### src/rtl/time_keeper.sv
// ---------------------------------------------------------------------------
// time_keeper
//
// Keeps the BCD time of day and the alarm setting for the alarm clock and
// turns keypad digits into new time or alarm values.
//
// Ports:
//   clk          system clock, rising edge
//   reset        asynchronous, active-high; clears all state
//   one_minute   single-cycle pulse; advances current_time by one minute
//   key_valid    single-cycle strobe qualifying key
//   key[3:0]     0-9 digit, 4'hA clear, 4'hB-4'hF ignored
//   load_time    single-cycle strobe; commits the buffer to current_time
//   load_alarm   single-cycle strobe; commits the buffer to alarm_time
//   current_time BCD {ms_hour, ls_hour, ms_min, ls_min}
//   alarm_time   BCD, same layout
//   key_buffer   digits entered so far, newest digit in [3:0]
//   show_keypad  high while an entry is in progress
//   load_error   one-cycle pulse when a load is rejected
//
// Configuration macro: TIME_KEEPER_TIMEOUT_EN
//   defined   - an unfinished entry is abandoned after TIMEOUT_CYCLES idle
//               clocks following the last digit
//   undefined - no timeout counter; entry lasts until a clear or a load
// ---------------------------------------------------------------------------
module time_keeper #(
    parameter logic [31:0] TIMEOUT_CYCLES = 32'd50_000_000
) (
    input  logic        clk,
    input  logic        reset,
    input  logic        one_minute,
    input  logic        key_valid,
    input  logic [3:0]  key,
    input  logic        load_time,
    input  logic        load_alarm,
    output logic [15:0] current_time,
    output logic [15:0] alarm_time,
    output logic [15:0] key_buffer,
    output logic        show_keypad,
    output logic        load_error
);

    typedef enum logic {
        IDLE  = 1'b0,
        ENTRY = 1'b1
    } state_t;

    state_t     state;
    logic [2:0] digit_cnt;

    logic is_digit;
    logic is_clear;
    logic any_load;
    logic load_ok;
    logic tick_en;
    logic timeout_hit;

    // Legal 24-hour HH:MM in BCD.
    function automatic logic valid_time(input logic [15:0] t);
        logic [3:0] mh, lh, mm, lm;
        {mh, lh, mm, lm} = t;
        valid_time = (mh <= 4'd2) && (lh <= 4'd9) && (mm <= 4'd5) &&
                     (lm <= 4'd9) && !((mh == 4'd2) && (lh > 4'd3));
    endfunction

    // One-minute BCD increment with the 23:59 -> 00:00 wrap.
    function automatic logic [15:0] next_minute(input logic [15:0] t);
        logic [3:0] mh, lh, mm, lm;
        {mh, lh, mm, lm} = t;
        if (lm != 4'd9) begin
            lm = lm + 4'd1;
        end else begin
            lm = 4'd0;
            if (mm != 4'd5) begin
                mm = mm + 4'd1;
            end else begin
                mm = 4'd0;
                if ((mh == 4'd2) && (lh == 4'd3)) begin
                    mh = 4'd0;
                    lh = 4'd0;
                end else if (lh == 4'd9) begin
                    lh = 4'd0;
                    mh = mh + 4'd1;
                end else begin
                    lh = lh + 4'd1;
                end
            end
        end
        next_minute = {mh, lh, mm, lm};
    endfunction

    always_comb begin
        is_digit = key_valid && (key <= 4'd9);
        is_clear = key_valid && (key == 4'hA);
        any_load = load_time || load_alarm;
        load_ok  = (state == ENTRY) && (digit_cnt == 3'd4) && valid_time(key_buffer);
        // An accepted time load overrides a coincident tick.
        tick_en  = one_minute && !(load_time && load_ok);
    end

`ifdef TIME_KEEPER_TIMEOUT_EN
    logic [31:0] idle_cnt;

    assign timeout_hit = (state == ENTRY) && (idle_cnt == TIMEOUT_CYCLES - 32'd1);

    // Counts clocks in ENTRY since the last digit. Ignored keys (B-F) do not
    // restart it; anything that ends the entry or shifts a digit does.
    always_ff @(posedge clk or posedge reset) begin
        if (reset) begin
            idle_cnt <= 32'd0;
        end else if ((state == ENTRY) && !any_load && !is_clear && !is_digit && !timeout_hit) begin
            idle_cnt <= idle_cnt + 32'd1;
        end else begin
            idle_cnt <= 32'd0;
        end
    end
`else
    // No counter in this build; the parameter only stays for a uniform
    // instantiation interface and folds away to a constant.
    assign timeout_hit = 1'b0 & (TIMEOUT_CYCLES == 32'd0);
`endif

    // Single sequential block: entry FSM, time/alarm registers and all
    // registered outputs. Priority: load > clear > digit > timeout.
    always_ff @(posedge clk or posedge reset) begin
        if (reset) begin
            state        <= IDLE;
            digit_cnt    <= 3'd0;
            current_time <= 16'h0000;
            alarm_time   <= 16'h0000;
            key_buffer   <= 16'h0000;
            show_keypad  <= 1'b0;
            load_error   <= 1'b0;
        end else begin
            load_error <= 1'b0;

            // Timekeeping runs regardless of entry state; an accepted time
            // load below overwrites it in the same cycle.
            if (tick_en) begin
                current_time <= next_minute(current_time);
            end

            if (any_load) begin
                // The load sees the pre-shift buffer; a coincident key is lost.
                if (load_ok) begin
                    if (load_time)  current_time <= key_buffer;
                    if (load_alarm) alarm_time   <= key_buffer;
                end else begin
                    load_error <= 1'b1;
                end
                key_buffer  <= 16'h0000;
                digit_cnt   <= 3'd0;
                state       <= IDLE;
                show_keypad <= 1'b0;
            end else if (is_clear || (timeout_hit && !is_digit)) begin
                key_buffer  <= 16'h0000;
                digit_cnt   <= 3'd0;
                state       <= IDLE;
                show_keypad <= 1'b0;
            end else if (is_digit) begin
                key_buffer  <= {key_buffer[11:0], key};
                if (digit_cnt != 3'd4) begin
                    digit_cnt <= digit_cnt + 3'd1;
                end
                state       <= ENTRY;
                show_keypad <= 1'b1;
            end
        end
    end

endmodule
### config.mk
export PLATFORM = asap7
export DESIGN_NAME = time_keeper
export DESIGN_NICKNAME = d
export VERILOG_FILES = /design/src/rtl/time_keeper.sv
export SDC_FILE = /design/constraint.sdc
export NUM_CORES = 1
export LEC_CHECK = 0
export BUFFER_PORTS_ARGS = -buffer_cell BUFx4_ASAP7_75t_R
export CORE_MARGIN = 1
export CORE_UTILIZATION = 45
export CORNER = BC
export DETAILED_ROUTE_END_ITERATION = 8
export GPL_ROUTABILITY_DRIVEN = 0
export GPL_TIMING_DRIVEN = 0
export PLACE_DENSITY = 0.69
export SKIP_CTS_REPAIR_TIMING = 1
export SYNTH_ARGS = -nofsm -noshare
export SYNTH_HDL_FRONTEND = slang
export SYNTH_SLANG_ARGS = --single-unit
### constraint.sdc
# times in ps, capacitances in fF
create_clock -name clk -period 430 [get_ports clk]
set_input_delay 86 -clock clk [delete_from_list [all_inputs] [get_ports clk]]
set_output_delay 86 -clock clk [all_outputs]
set_load 0.5 [all_outputs]
Yosys cells after proc, flatten, opt, wreduce, memory -nomap -nowiden

Index checks and enable logic that the tools add are counted.

$add $sub $neg: 5
Multipliers: 0
Divide/modulo/power cells: 0
Magnitude comparators: 6
Eq/ne operators: 9
Shift-type cells: 0
Mux-type cells: 27
Bitwise operators: 0
Reduce and logical (&&, ||, !) cells: 19

Operators with widths:

| kind                | number |
|---|---|
| $mux 16             | 7 |
| $mux 4              | 11 |
| $add 4x1->4 const B | 4 |
| $eq 4x2->1 const B  | 3 |
| $le 4x4->1 const B  | 3 |
| $logic_and 1x1->1   | 12 |
| $mux 3              | 4 |
| $eq 4x4->1 const B  | 2 |
| $reduce_bool 3->1   | 2 |
| $mux 1              | 5 |
| $gt 4x2->1 const B  | 1 |
| $le 4x2->1 const B  | 1 |
| $le 4x3->1 const B  | 1 |
| $ne 4x3->1 const B  | 1 |
| $ne 4x4->1 const B  | 1 |
| $add 3x1->3 const B | 1 |
| $eq 3x3->1 const B  | 1 |
| $ne 3x3->1 const B  | 1 |
| $reduce_and 3->1    | 1 |
| $logic_not 1->1     | 2 |
| $reduce_and 2->1    | 1 |
| $logic_or 1x1->1    | 1 |

Register bits after elaboration: 53
Bits in latches: 0
RAM bits: 0
Bits in read-only memories: 0
Bits of input ports: 10
Output and inout port bits: 50
Logic and storage cells: 72
Memories: 0

Depth between registers and ports, before layout

Depth in word-level cells: 13
Mapped depth: 6
Gate-level depth less buffers: 5

Worst setup path after synthesis

OpenSTA, ideal clock, no wires.

Kind: in2reg
Start: in one_minute
End: reg current_time[7]
Setup time: 14.7 ps
Arrival time: 197.0 ps
Required time: 415.3 ps
Path slack: 218.3 ps
Stages: 5
Path buffers: 0
Cells stage by stage: INVx1 > OR5x1 > OR4x1 > XNOR2x2 > AND2x2

Word-level cells in the longest chain between the ends: 5

Ends and longest elaborated chain:

| what                 | RTL line | text |
|---|---|---|
| from (decl)          | 31       | `input logic one_minute,` |
| $logic_and 1x1->1 *  | 98       | `tick_en = one_minute && !(load_time && load_ok);` |
| $mux 16 *            | 139      | `if (tick_en) begin` |
| $mux 16              | 146      | `if (load_time) current_time <= key_buffer;` |
| $mux 16              | 145      | `if (load_ok) begin` |
| $mux 16 *            | 143      | `if (any_load) begin` |
| to (signal assigned) | 140      | `current_time <= next_minute(current_time);` |
| to (signal assigned) | 146      |  |
| to (decl)            | 36       | `output logic [15:0] current_time,` |

Every way passes the cells marked *; elsewhere a longest branch is shown, timed or not.
A chain may end at the register's enable or synchronous reset.

Worst setup path after layout

Start: reg current_time[10]
End: out current_time[10]

No word-level cell between the ends.

==> flow_metrics.tcl <==
set metrics [dict create \
    status "completed" \
    grt_pass1_wl_um 1371 \
    critPathCaptureType "output port" \
    n_antenna_cell 0 \
    period_minus_slack_ps 235.2 \
    ff_latch_area_um2 20.09 \
    mostFrequentLayoutCell "BUFx4" \
    insertion_delay_ps 44 \
    synthTopCellsByArea "DFFASRHQNx1, OA21x2, NAND2x1" \
    crit_path_start_kind "flip-flop" \
    multi_input_area_um2 16.93 \
    viasPerCell 6.523 \
    setup_viol 0 \
    layout_setup_ws_ps 194.8 \
    dr.pass1.iters 3 \
    dp.cells 466 \
    maxCapViolCount 0 \
    start_util_pct 46.74 \
    grt_setup_unrepaired "false" \
    hp-class "flip-flop to flip-flop" \
    layout_common_cells "BUFx4, INVx1, DFFASRHQNx1, TIEHIx1, NAND2x1" \
    core_um2 86.75 \
    cp.required_ps 344 \
    place_worst_setup_slack_ps 190.4 \
    tns_ps 0 \
    hpwl_um 675.2 \
    grt_usage_pct 7.964 \
    die_y_um 11.49 \
    tightest_slew_ps 99.09 \
    wl_per_cell_um 1.810 \
    yosys.area.top_type "DFFASRHQNx1" \
    yosys_warnings 1 \
    async_reset_ff_share_pct 100.0 \
    p_leak_nw 29.85 \
    postRouteAntennaNets 0 \
    synthCells 285 \
    final_cells 474 \
    area_delta_synth_final_pct 28.34 \
    fin_crit_sh_pct 54.69 \
    ioPinCount 60 \
    power_w 0.0004181 \
    ys_seq_elements 53 \
    numCtsBuffers 5 \
    clk_pin_slew_ps 35 \
    critPathMaxFanout 6 \
    portBuffers 59 \
    clockBufferDepth 2 \
    synth_flop_cell "DFFASRHQNx1" \
    cellPowerDensity_nw_per_um2 8035 \
    overflow 0 \
    max_freq_ghz 4.252 \
    grt_use_m4_pct 2.134 \
    drt_iter0_markers 115 \
    yosysUniqueCellTypes 27 \
    die_x_um 11.49 \
    yosysSeqAreaShare_pct 49.55 \
    grtUsagem3_pct 16.14 \
    tritoncts "done" \
    drc 0 \
    fin_worst_skew_ps 4.765 \
    grt_max_degree 21 \
    slew_headroom_pct 69.03 \
    h-tree-depth 2 \
    drt_wl_total_um 858 \
    grt.m2_usage_pct 18.19 \
    crit_type "flip-flop to output port" \
    grt_busiest_layer "M2" \
    grt_pass1_vias 2815 \
    clock-sinks 53 \
    root_buffer "BUFx2" \
    avgSynthCellArea_um2 0.1423 \
    final_layout_size_suffix_gt1_share_pct 35.47 \
    slew_violations 0 \
    max-vdd-ir-drop_mv 2.493 \
    dieArea_um2 132.1 \
    hold_violations 0 \
    via_count 3092 \
    arrival_ps 149 \
    synth_top_area_share_pct 49.55 \
    layout.nets 415 \
    rows 34 \
    fill_cells 491 \
    syn_area_um2 40.55 \
]
## metal layers
metal  share of wire (%)  routed length (µm)
M7                     0                   0
M6                     0                   0
M5                   4.0                  34
M4                   8.4                  72
M3                    50                 431
M2                    37                 320
## power breakdown
part	switching [W]	internal (W)	total (W)	leakage, nW
clock network	0.0000587	0.0000308	0.0000895	0.462
registers	0.0000217	0.000152	0.000173	5.74
logic	0.0000676	0.0000876	0.000155	23.6
total	0.000148	0.000270	0.000418	29.8
## kinds of logic after synthesis
group | Yosys count | synth area share [%]
flip-flops | 53 | 49.55
buffers and inverters | 67 | 8.594
AO/OA/AOI/OAI | 72 | 19.02
AND/OR/NAND/NOR | 84 | 19.56
XOR/XNOR | 8 | 3.164
other | 1 | 0.1079
## synth_stat cells, types with 2 or more instances
master / count
AO32x1: 3
XNOR2x2: 8
OR4x1: 5
DFFASRHQNx1: 53
AO22x1: 2
BUFx2: 6
AND3x1: 7
AO21x1: 16
OR3x1: 6
AND4x1: 13
INVx1: 53
OA211x2: 16
BUFx6f: 3
AND2x2: 9
AND5x1: 3
INVx2: 5
NOR2x1: 10
NAND2x1: 29
OA22x2: 2
AOI21x1: 2
OA21x2: 25
OAI21x1: 4
## worst paths after layout
kind	start	endpoint	slack (ps)	cells after the start
setup reg to reg	key_buffer[13]	current_time[9]	206	6
min in group asynchronous	reset	alarm_time[9]	63	2
hold reg to reg	alarm_time[7]	alarm_time[7]	41	1
hold / removal	alarm_time[7]	alarm_time[7]	41	1
setup / recovery	current_time[10]	current_time[10]	195	2
max in group asynchronous	reset	current_time[8]	288	4
## critical path: stages (launching register included)
cell and delay [ps]:
DFFASRHQNx1 62, INVx1 22, BUFx4 23
## metrics by stage
| step | util (%) | hold slack (ps) | instance area, µm² |
|---|---|---|---|
| 3_5_place_dp | 59.19 | 40.09 | 51.35 |
| 5_1_grt | 59.98 | 42.49 | 52.04 |
| 2_1_floorplan | - | 38.65 | 42.82 |
| 3_3_place_gp | 58.59 | 40.04 | 50.83 |
| 4_1_cts | 59.98 | 41.03 | 52.04 |
| 6_report | 59.98 | 41.28 | 52.04 |
## state kept, by name, indices dropped and copies added, names as in the netlist
| name | flops |
|---|---|
| state | 1 |
| current_time | 16 |
| load_error | 1 |
| digit_cnt | 3 |
| key_buffer | 16 |
| alarm_time | 16 |
## cell type report
cell class              instances  area share, %
flip-flops and latches         53          38.61
multi-input cells             164          32.53
repair buffers                 61          12.58
inverters                      58          5.015
tie cells                      53          4.455
well taps                      68          3.811
plain buffers                   9          1.681
clock buffers                   7          1.177
clock inverters                 1         0.1401
(Power assumes the default switching activity.)
